$ cat src/rtl/write_back_stage.sv
// write_back_stage: final pipeline stage. It picks the write-back value and
// destination register from the MEM-stage candidates and registers them onto
// the register-file write port. It also counts committed register writes.
//
// Optional feature, selected by macro WB_LOAD_EXT_EN:
//   defined   - memory results are narrowed to a byte or half by byte_off_in
//               (little-endian), then sign- or zero-extended per load_type_in.
//   undefined - mem_data_in passes unmodified; load_type_in and byte_off_in
//               are ignored.
//
// Ports:
//   clk, rst_n         clock; asynchronous active-low reset
//   in_valid           MEM-stage result present this cycle
//   stall, flush       hold / squash the stage (flush wins)
//   reg_write_in       instruction writes a register
//   alu_result_in, mem_data_in, link_pc_in   candidate write-back values
//   wb_data_sel_in     00 ALU, 01 memory, 10 link PC, 11 ALU
//   wb_addr1_in, wb_addr2_in, wb_addr_sel_in destination select
//                      (00 addr1, 01 addr2, 10 link register, 11 addr1)
//   load_type_in, byte_off_in                load width/sign and lane
//   wb_we, wb_addr, wb_data                  register-file write port
//   retire_cnt         number of committed register writes (wraps)
module write_back_stage #(
    parameter int unsigned DATA_W  = 32,
    parameter int unsigned RADDR_W = 5
) (
    input  logic               clk,
    input  logic               rst_n,
    input  logic               in_valid,
    input  logic               stall,
    input  logic               flush,
    input  logic               reg_write_in,
    input  logic [DATA_W-1:0]  alu_result_in,
    input  logic [DATA_W-1:0]  mem_data_in,
    input  logic [DATA_W-1:0]  link_pc_in,
    input  logic [1:0]         wb_data_sel_in,
    input  logic [RADDR_W-1:0] wb_addr1_in,
    input  logic [RADDR_W-1:0] wb_addr2_in,
    input  logic [1:0]         wb_addr_sel_in,
    input  logic [2:0]         load_type_in,
    input  logic [1:0]         byte_off_in,
    output logic               wb_we,
    output logic [RADDR_W-1:0] wb_addr,
    output logic [DATA_W-1:0]  wb_data,
    output logic [31:0]        retire_cnt
);

    localparam int unsigned CNT_W = 32;

    localparam logic [2:0] LT_BYTE_S = 3'b001;
    localparam logic [2:0] LT_BYTE_U = 3'b010;
    localparam logic [2:0] LT_HALF_S = 3'b011;
    localparam logic [2:0] LT_HALF_U = 3'b100;

    logic [RADDR_W-1:0] addr_c;
    logic [DATA_W-1:0]  mem_ext_c;
    logic [DATA_W-1:0]  data_c;
    logic               we_c;

    // Destination register select; 10 targets the all-ones link register.
    always_comb begin
        addr_c = wb_addr1_in;
        case (wb_addr_sel_in)
            2'b01:   addr_c = wb_addr2_in;
            2'b10:   addr_c = '1;
            default: addr_c = wb_addr1_in;
        endcase
    end

`ifdef WB_LOAD_EXT_EN
    logic [7:0]  ld_byte_c;
    logic [15:0] ld_half_c;

    // Lane extraction and extension of the loaded memory word.
    always_comb begin
        ld_byte_c = mem_data_in[{byte_off_in, 3'b000} +: 8];
        ld_half_c = byte_off_in[1] ? mem_data_in[31:16] : mem_data_in[15:0];
        mem_ext_c = mem_data_in;
        case (load_type_in)
            LT_BYTE_S: mem_ext_c = {{(DATA_W-8){ld_byte_c[7]}}, ld_byte_c};
            LT_BYTE_U: mem_ext_c = {{(DATA_W-8){1'b0}}, ld_byte_c};
            LT_HALF_S: mem_ext_c = {{(DATA_W-16){ld_half_c[15]}}, ld_half_c};
            LT_HALF_U: mem_ext_c = {{(DATA_W-16){1'b0}}, ld_half_c};
            default:   mem_ext_c = mem_data_in;
        endcase
    end
`else
    // Load shaping inputs have no effect in this build.
    logic unused_load_c;
    assign unused_load_c = ^{load_type_in, byte_off_in, LT_BYTE_S, LT_BYTE_U,
                             LT_HALF_S, LT_HALF_U};
    assign mem_ext_c = mem_data_in;
`endif

    // Write-back value select; extension only ever applies to memory data.
    always_comb begin
        data_c = alu_result_in;
        case (wb_data_sel_in)
            2'b01:   data_c = mem_ext_c;
            2'b10:   data_c = link_pc_in;
            default: data_c = alu_result_in;
        endcase
    end

    // Register 0 is hard-wired, so a write to it is never committed.
    assign we_c = in_valid & reg_write_in & (addr_c != '0);

    // Pipeline register and retire counter; flush overrides stall.
    always_ff @(posedge clk or negedge rst_n) begin
        if (!rst_n) begin
            wb_we      <= 1'b0;
            wb_addr    <= '0;
            wb_data    <= '0;
            retire_cnt <= '0;
        end else if (flush) begin
            wb_we <= 1'b0;
        end else if (!stall) begin
            wb_we   <= we_c;
            wb_addr <= addr_c;
            wb_data <= data_c;
            if (we_c) begin
                retire_cnt <= retire_cnt + CNT_W'(1);
            end
        end
    end

endmodule

$ cat config.mk
export PLATFORM = ihp-sg13g2
export DESIGN_NAME = write_back_stage
export DESIGN_NICKNAME = d
export VERILOG_FILES = /design/src/rtl/write_back_stage.sv
export SDC_FILE = /design/constraint.sdc
export NUM_CORES = 1
export LEC_CHECK = 0
export BUFFER_PORTS_ARGS = -buffer_cell sg13g2_buf_2
export CAP_MARGIN = 40
export CORE_MARGIN = 22
export CORE_UTILIZATION = 43
export CTS_CLUSTER_SIZE = 8
export DETAILED_ROUTE_END_ITERATION = 12
export PLACE_DENSITY = 0.72
export SYNTH_ARGS = -nofsm -noshare
export SYNTH_HDL_FRONTEND = slang
export SYNTH_SLANG_ARGS = --single-unit
$ cat constraint.sdc
create_clock -name clk -period 1.85 [get_ports clk]
set_clock_uncertainty 0.1 [all_clocks]
set_input_delay 0.0925 -clock clk [delete_from_list [all_inputs] [get_ports clk]]
set_output_delay 0.0925 -clock clk [all_outputs]
set_load 0.1 [all_outputs]
---- After elaboration in Yosys (flattened, before gate mapping) ----
Index checks and enable logic that the tools add are counted.
storage, ports and cells
  flip-flop bits (word level) ............. 70
  word-level logic and storage cells ...... 21
cells by class
  add/subtract/negate cells ............... 1
  equal/unequal tests ..................... 5
  muxes and demuxes ....................... 4
  bitwise gates (word level) .............. 4
  reductions and logical operators ........ 3
operator list
  cell                                                                     number
  32-bit one-hot mux with 2 select lines                                   1
  32-bit by 1-bit adder with 32-bit output, second input constant          1
  5-bit one-hot mux with 2 select lines                                    1
  5-bit nonzero test                                                       1
  2-bit by 1-bit == test with 1-bit output, second input constant          2
  2-bit == test, second input constant                                     2
  3-bit AND reduction                                                      1
  1-bit AND                                                                2
  1-bit 2-to-1 mux                                                         2
  2-bit by 1-bit inequality test with 1-bit output, second input constant  1
  1-bit inverter                                                           2
  2-bit AND reduction                                                      1

---- Depth between registers and ports, before layout ----
Gate-level depths: netlist of run 1.
  depth in word-level cells ............... 6
  gate-level depth with buffers ........... 8

---- Least setup slack after synthesis of run 1 ----
Ideal clock, no wire load.
  path type ............................... reg-to-reg
  start point ............................. reg retire_cnt[1]
  end point ............................... reg retire_cnt[31]
  setup time .............................. 0.136 ns
  data arrival time ....................... 1.563 ns
  data required time ...................... 1.614 ns
  path slack .............................. 0.051 ns
  cell stages (with the launch flop) ...... 9
  buffers on the path ..................... 3
  clock period less this slack ............ 1.799 ns
  cell sequence ........................... dfrbpq_1 > nand4_1 > buf_4 > nor4_2 > buf_8 > nand4_1 > buf_4 > nor4_2 > xor2_1
between the ends
  word-level cells in the longest chain between the ends .. 1
RTL lines
  item                                      RTL line  source
  start: declaration                        45        output logic [31:0] retire_cnt
  start signal: assignment                  122       retire_cnt <= retire_cnt + CNT_W'(1);
  32-bit by 1-bit adder with 32-bit output  122
No other way between the ends.
A chain may end at the register's enable or synchronous reset.

---- Worst setup path after layout of run 1 ----
  start point ............................. in wb_data_sel_in[0]
  end point ............................... reg wb_data[27]
between the ends
  word-level cells in the longest chain between the ends .. 2
  elaborated cells on any way between the ends .. 3
  those cells by class .................... eq/ne (2); mux (1)
RTL lines
  item                                                                              RTL line  source
  start: declaration                                                                36        input logic [1:0] wb_data_sel_in,
  2-bit == test / 2-bit by 1-bit == test with 1-bit output (equally long branches)  98        case (wb_data_sel_in)
  32-bit one-hot mux with 2 select lines *                                          98
  end signal: assignment                                                            120       wb_data <= data_c;
  end: declaration                                                                  44        output logic [DATA_W-1:0] wb_data,
Every way passes the cells marked *; elsewhere a longest branch is shown, timed or not.

==> impl_metrics.csv, run 1 <==
group,metric,value,unit
cts,cts_tree,"built",
synthesis,synthCells,480,
floorplan,coreArea,0.0176,mm^2
floorplan,io_pins,191,
timing,period_share,96.4,%
cts,clkTransAtPathRegs,30,ps
cells_and_area,multiInputGateArea,0.00380,mm^2
cells_and_area,num-fill-cells,826,
timing,slew_headroom,86.8,%
synthesis,avgSynthCellArea,15.9,um^2
cts,cts-htree-levels,4,
synthesis,yosys_warnings,1,
cts,cts_root_buf,"buf_4",
synthesis,synth_top_area_share,45.0,%
route,wirelength,21500,um
timing,setup_viol,0,
floorplan,initial_core_util,43.4,%
global_routing,grt_max_degree,17,
route,via_count,4596,
cells_and_area,diodes,0,
placed_design,hpwl,16100,um
global_routing,grtUsageTotal,9.27,%
synthesis,synth.most_common_cell,"nand2_1",
placed_design,post-place-cells,697,
global_routing,antenna_found_initial,0,
placed_design,port-buffer-count,185,
critical_path,critPathMaxFanout,7,
pwr,vdd.ir_drop.worst,6.29,mV
critical_path,critical_path.most_common_cell,"dlygate4sd3_1",
cts,worstSkewPairLatency,340,ps
critical_path,cpMaxStageDelayCell,"dlygate4sd3_1",
floorplan,die_w,177,um
cells_and_area,synthToLayoutAreaGrowth,52.3,%
timing,setup_tns,0,ps
synthesis,syn-num-nets,601,
route,route.detailed.drc,0,
floorplan,die-area,0.0314,mm^2
floorplan,tapCellCount,0,
outcome,violations,"max-fanout violations",
flow_run,cap_violations,0,
critical_path,crit_family,"buffers and inverters",
placed_design,gp_congestion,0.626,
timing,worstMarginPinSlew,330,ps
synthesis,syn_area,0.00763,mm^2
cts,cts.sinks,70,
global_routing,grt_pass1_vias,4744,
cts,cts_setup_buffers,0,
synthesis,synthTopCellsByArea,"dfrbpq_1 (45%), mux2_1 (9.3%), o21ai_1 (8.7%)",
floorplan,rows,35,
global_routing,metal4_usage,0.424,%
route,ant_nets,0,
timing,min_period,1780,ps
synthesis,yosys-top-cells-count,"nand2_1 (78), o21ai_1 (73), dfrbpq_1 (70)",
floorplan,die_y,177,um
pwr,leakagePower,480,nW
global_routing,busiest_layer,"Metal2",
route,drtPass1Iterations,4,
critical_path,path_cells,"dlygate4sd3_1 -> buf_2 -> buf_1 -> buf_2 -> nand3_1 -> dlygate4sd3_1 -> o21ai_1 -> dlygate4sd3_1 -> o21ai_1",
timing,rsz0062_at_grt,"true",
synthesis,yosysSeqAreaShare,45.0,%
synthesis,ys_types,27,
critical_path,critPathKind,"in2reg",
global_routing,grt_overflow,0,
outcome,status,"complete, but fails checks",
cts,clock_path_buffers,2,
timing,drv_slew,0,
critical_path,endpoint_kind,"flip-flop",
cells_and_area,fin_nets,939,
critical_path,critPathRequiredTime,1960,ps
synthesis,yosys_most_used_dff,"dfrbpq_1",
route,wl_per_cell,26.0,um
synthesis,synth_seq_cells,70,
cells_and_area,drive_above_1_share,26.8,%
critical_path,start_kind,"input pin",
timing,drv_fanout,1,
cts,cts_made_buffers,17,
global_routing,grt_pass1_wl,32500,um
critical_path,cpPeakStageDelay,410,ps
cells_and_area,fin_cells,826,
global_routing,grt.metal3_usage,14.6,%
min_path,hold_class,"in2reg",
timing,final_hold_viol_count,0,
route,vias_per_cell,5.56,
critical_path,critical_path_arrival,1900,ps
cells_and_area,regArea,0.00343,mm^2
global_routing,grtUsagemetal2,23.1,%
pwr,power_density,412,mW/mm^2
route,drt_iter0_markers,241,
critical_path,crit_buf_inv,6,
timing,fmax,561,MHz
synthesis,yosysTopAreaCell,"dfrbpq_1",
==> sequential cells by signal, summed over array words and instances, names as in the netlist <==
name / count
retire_cnt: 32
wb_we: 1
wb_data: 32
wb_addr: 5
==> worst register-to-register path: stages (launching register included) <==
cell and delay (ps):
dfrbpq_1 230, nand4_1 220, nor4_2 230, buf_1 180, buf_1 130, nand4_1 120, nor3_1 140, xor2_1 130
==> metal layers <==
layer / part of all wire (%) / routed length (um)
Metal5: 0.042 / 9
Metal4: 3.5 / 757
Metal3: 45 / 9580
Metal2: 52 / 11100
==> logic make-up after synthesis <==
kind of cell	share of synthesized area, %
simple gates	25.3
compound gates	9.16
mux	9.28
flops	45.0
buf+inv	5.19
xor+xnor	6.09
==> what timing repair did <==
action / 4_1_cts / 5_1_grt
hold buffers: 102 / 0
hold endpoints to repair: 41 / 0
gates resized for setup: 0 / 5
endpoints found under the setup margin: 0 / 8
==> path summary, 6_finish.rpt <==
path                       cells past startpoint                    endpoint  slack, ps                       start
max                                            9     wb_data[27]$_DFFE_PN0P_         70           wb_data_sel_in[0]
min                                            4     wb_data[28]$_DFFE_PN0P_          3              link_pc_in[28]
max reg2reg                                    7  retire_cnt[23]$_DFFE_PN0P_        250   retire_cnt[1]$_DFFE_PN0P_
min reg2reg                                    1  retire_cnt[31]$_DFFE_PN0P_        180  retire_cnt[31]$_DFFE_PN0P_
max in group asynchronous                      4      wb_data[1]$_DFFE_PN0P_        900                       rst_n
min in group asynchronous                      2      wb_addr[1]$_DFFE_PN0P_        230                       rst_n
==> report_power, final <==
part	switching [mW]	internal (mW)	total, mW
registers	0.0816	2.25	2.33
logic	0.899	0.456	1.36
clock network	0.430	0.668	1.10
==> stage by stage <==
step | hold WS, ps | cell area (um^2) | total power, mW | utilization [%] | setup slack, ps
2_1_floorplan | 89.5 | 7630 | 3.19 | - | 50.6
3_3_place_gp | 170 | 9490 | 3.51 | 53.9 | 316
3_5_place_dp | 172 | 9490 | 3.53 | 53.9 | 255
4_1_cts | 0.0310 | 11600 | 4.80 | 66.0 | 70.3
5_1_grt | 13.3 | 11600 | 4.95 | 66.0 | -6.60
6_report | 3.06 | 11600 | 4.78 | 66.0 | 66.1
==> placed cells by master, fill, tap and decap left out, drive strengths merged, types with 2 or more instances in the layout <==
cell type      n
inv           18
nand4          9
o21ai         73
nand3b         3
nor4          17
or2            4
xor2          26
nand2b        34
a22oi          2
dfrbpq        70
nor2           8
nand2         78
nor3          15
mux2          39
dlygate4sd3  102
buf          274
xnor2          6
nor2b          2
nand3         42
==> area by class of cell <==
class | count | area share [%]
Clock buffer | 17 | 3.37
Multi-Input combinational cell | 362 | 32.7
Clock inverter | 10 | 0.469
Sequential cell | 70 | 29.5
Timing Repair Buffer | 359 | 33.5
Inverter | 8 | 0.375
No activity file was read; power rests on OpenSTA's default activity.
==> inputs of run 2 (changes only) <==
--- a/config.mk
+++ b/config.mk
@@ -11,7 +11,7 @@
 export CORE_UTILIZATION = 43
 export CTS_CLUSTER_SIZE = 8
 export DETAILED_ROUTE_END_ITERATION = 12
-export PLACE_DENSITY = 0.72
+export PLACE_DENSITY = 0.83
 export SYNTH_ARGS = -nofsm -noshare
 export SYNTH_HDL_FRONTEND = slang
 export SYNTH_SLANG_ARGS = --single-unit
==> impl_metrics.csv, run 2 (same netlist as run 1, synthesis figures left out) <==
group,metric,value,unit
cells_and_area,regArea,0.00343,mm^2
critical_path,worst-r2r-cell-count,6,
cells_and_area,fin_nets,925,
placed_design,place_area,0.00944,mm^2
global_routing,grt_overflow,0,
timing,min_period,1820,ps
critical_path,cpPeakStageDelay,410,ps
cells_and_area,num-fill-cells,798,
pwr,vdd.ir_drop.worst,7.37,mV
critical_path,path_cells,"dlygate4sd3_1 -> buf_2 -> buf_1 -> buf_1 -> nand3_1 -> dlygate4sd3_1 -> o21ai_1 -> dlygate4sd3_1 -> o21ai_1",
outcome,status,"complete, but fails checks",
placed_design,hpwl,16400,um
timing,fmax,550,MHz
route,drt_iter0_markers,330,
cells_and_area,final_area,0.0114,mm^2
floorplan,initial_core_util,43.4,%
route,route.detailed.drc,0,
timing,whs,8.57,ps
cells_and_area,fin_cells,812,
global_routing,grtUsageTotal,10.0,%
cells_and_area,utilization,65.0,%
cells_and_area,multiInputGateArea,0.00380,mm^2
cts,cts_tree,"built",
flow_run,cap_violations,0,
cells_and_area,drive_above_1_share,27.0,%
critical_path,endpoint_kind,"flip-flop",
cells_and_area,layout_commonest_cell,"buf_2",
placed_design,post-place-cells,691,
critical_path,critPathKind,"in2reg",
floorplan,die-area,0.0314,mm^2
floorplan,die_w,177,um
cells_and_area,diodes,0,
placed_design,gp_congestion,0.633,
critical_path,cpMaxStageDelayCell,"dlygate4sd3_1",
route,via_count,4912,
floorplan,rows,35,
min_path,hold_class,"in2reg",
critical_path,critPathMaxFanout,7,
timing,drv_fanout,1,
floorplan,coreArea,0.0176,mm^2
cts,cts_setup_buffers,0,
critical_path,start_kind,"input pin",
floorplan,io_pins,191,
cts,worstSkewPairLatency,340,ps
floorplan,die_y,177,um
global_routing,antenna_found_initial,0,
cells_and_area,synthToLayoutAreaGrowth,49.9,%
cts,cts_root_buf,"buf_4",
cts,cts-htree-levels,4,
timing,worstMarginPinSlew,322,ps
timing,slew_headroom,87.2,%
pwr,power_density,418,mW/mm^2
critical_path,crit_family,"buffers and inverters",
critical_path,critPathRequiredTime,1960,ps
critical_path,critical_path_arrival,1930,ps
cts,cts_made_buffers,17,
timing,drv_slew,0,
route,wl_per_cell,29.1,um
pwr,totalPowerFinal,4.78,mW
timing,setup_viol,0,
global_routing,grt_max_degree,17,
global_routing,grt_pass1_wl,34500,um
route,vias_per_cell,6.05,
cts,clock_path_buffers,2,
route,ant_nets,0,
placed_design,port-buffer-count,185,
critical_path,crit_buf_inv,6,
route,drtPass1Iterations,4,
cells_and_area,top_regs,"retire_cnt (32), wb_data (32), wb_addr (5)",
global_routing,grt_pass1_vias,4741,
critical_path,critical_path.most_common_cell,"dlygate4sd3_1",
route,wirelength,23600,um
critical_path,cp.depth,9,
cells_and_area,final_cell_mix,"buf_2 (193), dlygate4sd3_1 (94), nand2_1 (78)",
timing,final_hold_viol_count,0,
pwr,leakagePower,495,nW
cts,cts.sinks,70,
floorplan,tapCellCount,0,
cts,clkTransAtPathRegs,30,ps
timing,period_share,98.4,%
min_path,holdPathStages,4,
outcome,violations,"max-fanout violations",
## run 2: cell types whose count changed in the layout (fill, tap and decap cells not counted)
cell	before	now
buf_1	61	57
buf_2	195	193
dlygate4sd3_1	102	94
## run 2: report_power, final
group | switching, mW | internal [mW]
logic | 0.918 | 0.443
registers | 0.0820 | 2.25
clock network | 0.424 | 0.667
## run 2: worst paths after layout
check                                            from                    endpoint  slack [ps]
max reg2reg                 retire_cnt[1]$_DFFE_PN0P_  retire_cnt[29]$_DFFE_PN0P_         170
min reg2reg                retire_cnt[31]$_DFFE_PN0P_  retire_cnt[31]$_DFFE_PN0P_         180
max in group asynchronous                       rst_n      wb_data[7]$_DFFE_PN0P_         820
max                                 wb_data_sel_in[0]     wb_data[23]$_DFFE_PN0P_          30
min                                    link_pc_in[25]     wb_data[25]$_DFFE_PN0P_           9
min in group asynchronous                       rst_n  retire_cnt[13]$_DFFE_PN0P_         270
## run 2: timing repair
| item | in CTS | in global routing |
|---|---|---|
| endpoints found under the setup margin | 0 | 4 |
| hold endpoints to repair | 41 | 1 |
| hold buffers | 94 | 1 |
| gates resized for setup | 0 | 5 |
## run 2: per-stage QoR
step                setup slack, ps  setup TNS [ps]
detailed placement              212               0
floorplan                      50.6               0
global route                  -2.10           -2.10
CTS                            34.7               0
finish                         30.3               0
global placement                283               0
## run 2: layout make-up
| type | count | share of cell area [%] |
|---|---|---|
| inverters | 8 | 0.381 |
| clock inverters | 10 | 0.476 |
| multi-input cells | 362 | 33.3 |
| clock buffers | 17 | 3.43 |
| repair buffers | 345 | 32.5 |
| flip-flops and latches | 70 | 30.0 |
## run 2: layer usage
metal,vias to the layer above,global-route usage [%],wire [um]
Metal5,-,0,0
Metal4,0,0.701,1630
Metal3,266,14.5,9750
Metal2,2272,26.4,12200
Metal1,2374,-,-
## run 2: worst min-delay path: stages
cell and delay [ps]:
buf_2 50, mux2_1 90, o21ai_1 60, o21ai_1 80
==> inputs of run 3 (changes only) <==
--- a/config.mk
+++ b/config.mk
@@ -7,7 +7,7 @@
 export LEC_CHECK = 0
 export BUFFER_PORTS_ARGS = -buffer_cell sg13g2_buf_2
 export CAP_MARGIN = 40
-export CORE_MARGIN = 22
+export CORE_MARGIN = 25
 export CORE_UTILIZATION = 43
 export CTS_CLUSTER_SIZE = 8
 export DETAILED_ROUTE_END_ITERATION = 12
==> impl_metrics.csv, run 3 (same netlist as run 1, synthesis figures left out) <==
group,metric,value,unit
cells_and_area,drive_above_1_share,26.7,%
timing,setup_tns,-2.92,ps
cts,clock_path_buffers,2,
cts,cts-htree-levels,4,
global_routing,antenna_found_initial,0,
cells_and_area,fin_cells,817,
cts,worstSkewPairLatency,330,ps
global_routing,grt_pass1_wl,35800,um
outcome,status,"complete, but fails checks",
critical_path,critPathMaxFanout,8,
timing,drv_slew,0,
timing,min_period,1850,ps
critical_path,start_kind,"input pin",
global_routing,grt_max_degree,17,
cts,cts_root_buf,"buf_4",
global_routing,grt_pass1_vias,4832,
flow_run,cap_violations,0,
cells_and_area,fin_nets,930,
cells_and_area,synthToLayoutAreaGrowth,50.8,%
floorplan,io_pins,191,
timing,worstMarginPinSlew,240,ps
pwr,power_density,416,mW/mm^2
route,ant_nets,0,
cts,cts_tree,"built",
timing,setup_viol,1,
floorplan,die_y,183,um
placed_design,port-buffer-count,185,
timing,drv_fanout,1,
critical_path,critical_path_arrival,1970,ps
global_routing,grt_overflow,0,
cts,cts_made_buffers,17,
pwr,totalPowerFinal,4.79,mW
critical_path,critPathRequiredTime,1960,ps
floorplan,initial_core_util,44.8,%
route,wirelength,24800,um
critical_path,endpoint_kind,"flip-flop",
floorplan,rows,34,
cells_and_area,num-fill-cells,733,
cts,cts.sinks,70,
route,route.detailed.drc,0,
cells_and_area,top_regs,"retire_cnt (32), wb_data (32), wb_addr (5)",
placed_design,gp_congestion,0.635,
route,vias_per_cell,6.09,
pwr,leakagePower,462,nW
cts,clkTransAtPathRegs,30,ps
route,drt_iter0_markers,355,
timing,slew_headroom,90.4,%
min_path,hold_class,"in2reg",
placed_design,place_area,0.00946,mm^2
placed_design,hpwl,17200,um
min_path,holdPathStages,5,
floorplan,die-area,0.0336,mm^2
cells_and_area,final_cell_mix,"buf_2 (190), dlygate4sd3_1 (96), nand2_1 (78)",
timing,final_hold_viol_count,0,
floorplan,die_w,183,um
floorplan,coreArea,0.0170,mm^2
cells_and_area,diodes,0,
route,via_count,4977,
timing,setup_ws,-2.92,ps
critical_path,critPathKind,"in2reg",
pwr,vdd.ir_drop.worst,7.24,mV
timing,period_share,100,%
cells_and_area,final_area,0.0115,mm^2
cts,cts_setup_buffers,0,
route,drtPass1Iterations,5,
cells_and_area,layout_commonest_cell,"buf_2",
floorplan,tapCellCount,0,
outcome,violations,"max-fanout violations, negative setup slack",
global_routing,grtUsageTotal,9.62,%
timing,fmax,540,MHz
critical_path,worst-r2r-cell-count,6,
placed_design,post-place-cells,694,
route,wl_per_cell,30.4,um
## run 3: changes by cell type in the layout (fill, tap and decap cells not counted)
cell and change:
buf_4 +2, dlygate4sd3_1 +2, buf_2 -3, buf_1 +4
## run 3: report_power, final
part | total, mW | internal [mW] | switching [mW]
Combinational | 1.36 | 0.445 | 0.919
Clock | 1.09 | 0.667 | 0.422
Sequential | 2.33 | 2.25 | 0.0846
## run 3: timing repair
item	in CTS	in global routing
setup endpoints to repair	0	2
hold buffers	90	6
hold endpoints to repair	43	5
resized for setup	0	6
## run 3: final timing paths
path,from,to,slack (ps)
min reg2reg,wb_data[27]$_DFFE_PN0P_,wb_data[27]$_DFFE_PN0P_,180
min,alu_result_in[0],wb_data[0]$_DFFE_PN0P_,8
min in group asynchronous,rst_n,retire_cnt[29]$_DFFE_PN0P_,270
max,wb_data_sel_in[0],wb_data[18]$_DFFE_PN0P_,-3
max reg2reg,retire_cnt[1]$_DFFE_PN0P_,retire_cnt[29]$_DFFE_PN0P_,280
max in group asynchronous,rst_n,wb_data[2]$_DFFE_PN0P_,810
## run 3: final cells by class
type / instances / area, um^2 / area share, %
clock buffers: 17 / 392 / 3.41
clock inverters: 10 / 54.4 / 0.473
inverters: 8 / 43.5 / 0.379
multi-input cells: 362 / 3800 / 33.1
flip-flops and latches: 70 / 3430 / 29.8
repair buffers: 350 / 3780 / 32.8
## run 3: routing by layer
layer,wire [um],GRT usage [%]
Metal2,12000,24.2
Metal3,10600,14.6
Metal4,2230,0.773
Metal5,22,0
## run 3: critical path, cell delays in order
cell and delay (ps):
dlygate4sd3_1 370, buf_2 130, buf_2 140, buf_2 150, buf_2 140, nand3_1 70, dlygate4sd3_1 390, o21ai_1 40
dlygate4sd3_1 380, o21ai_1 60
## run 3: stage by stage
step / hold slack, ps / utilization [%] / setup slack [ps]
6_report: 8.14 / 67.5 / -2.92
5_1_grt: -0.505 / 67.5 / -43.2
4_1_cts: 0.785 / 66.8 / 24.3
3_5_place_dp: 176 / 55.6 / 300
3_3_place_gp: 168 / 55.6 / 328
2_1_floorplan: 89.5 / - / 50.6
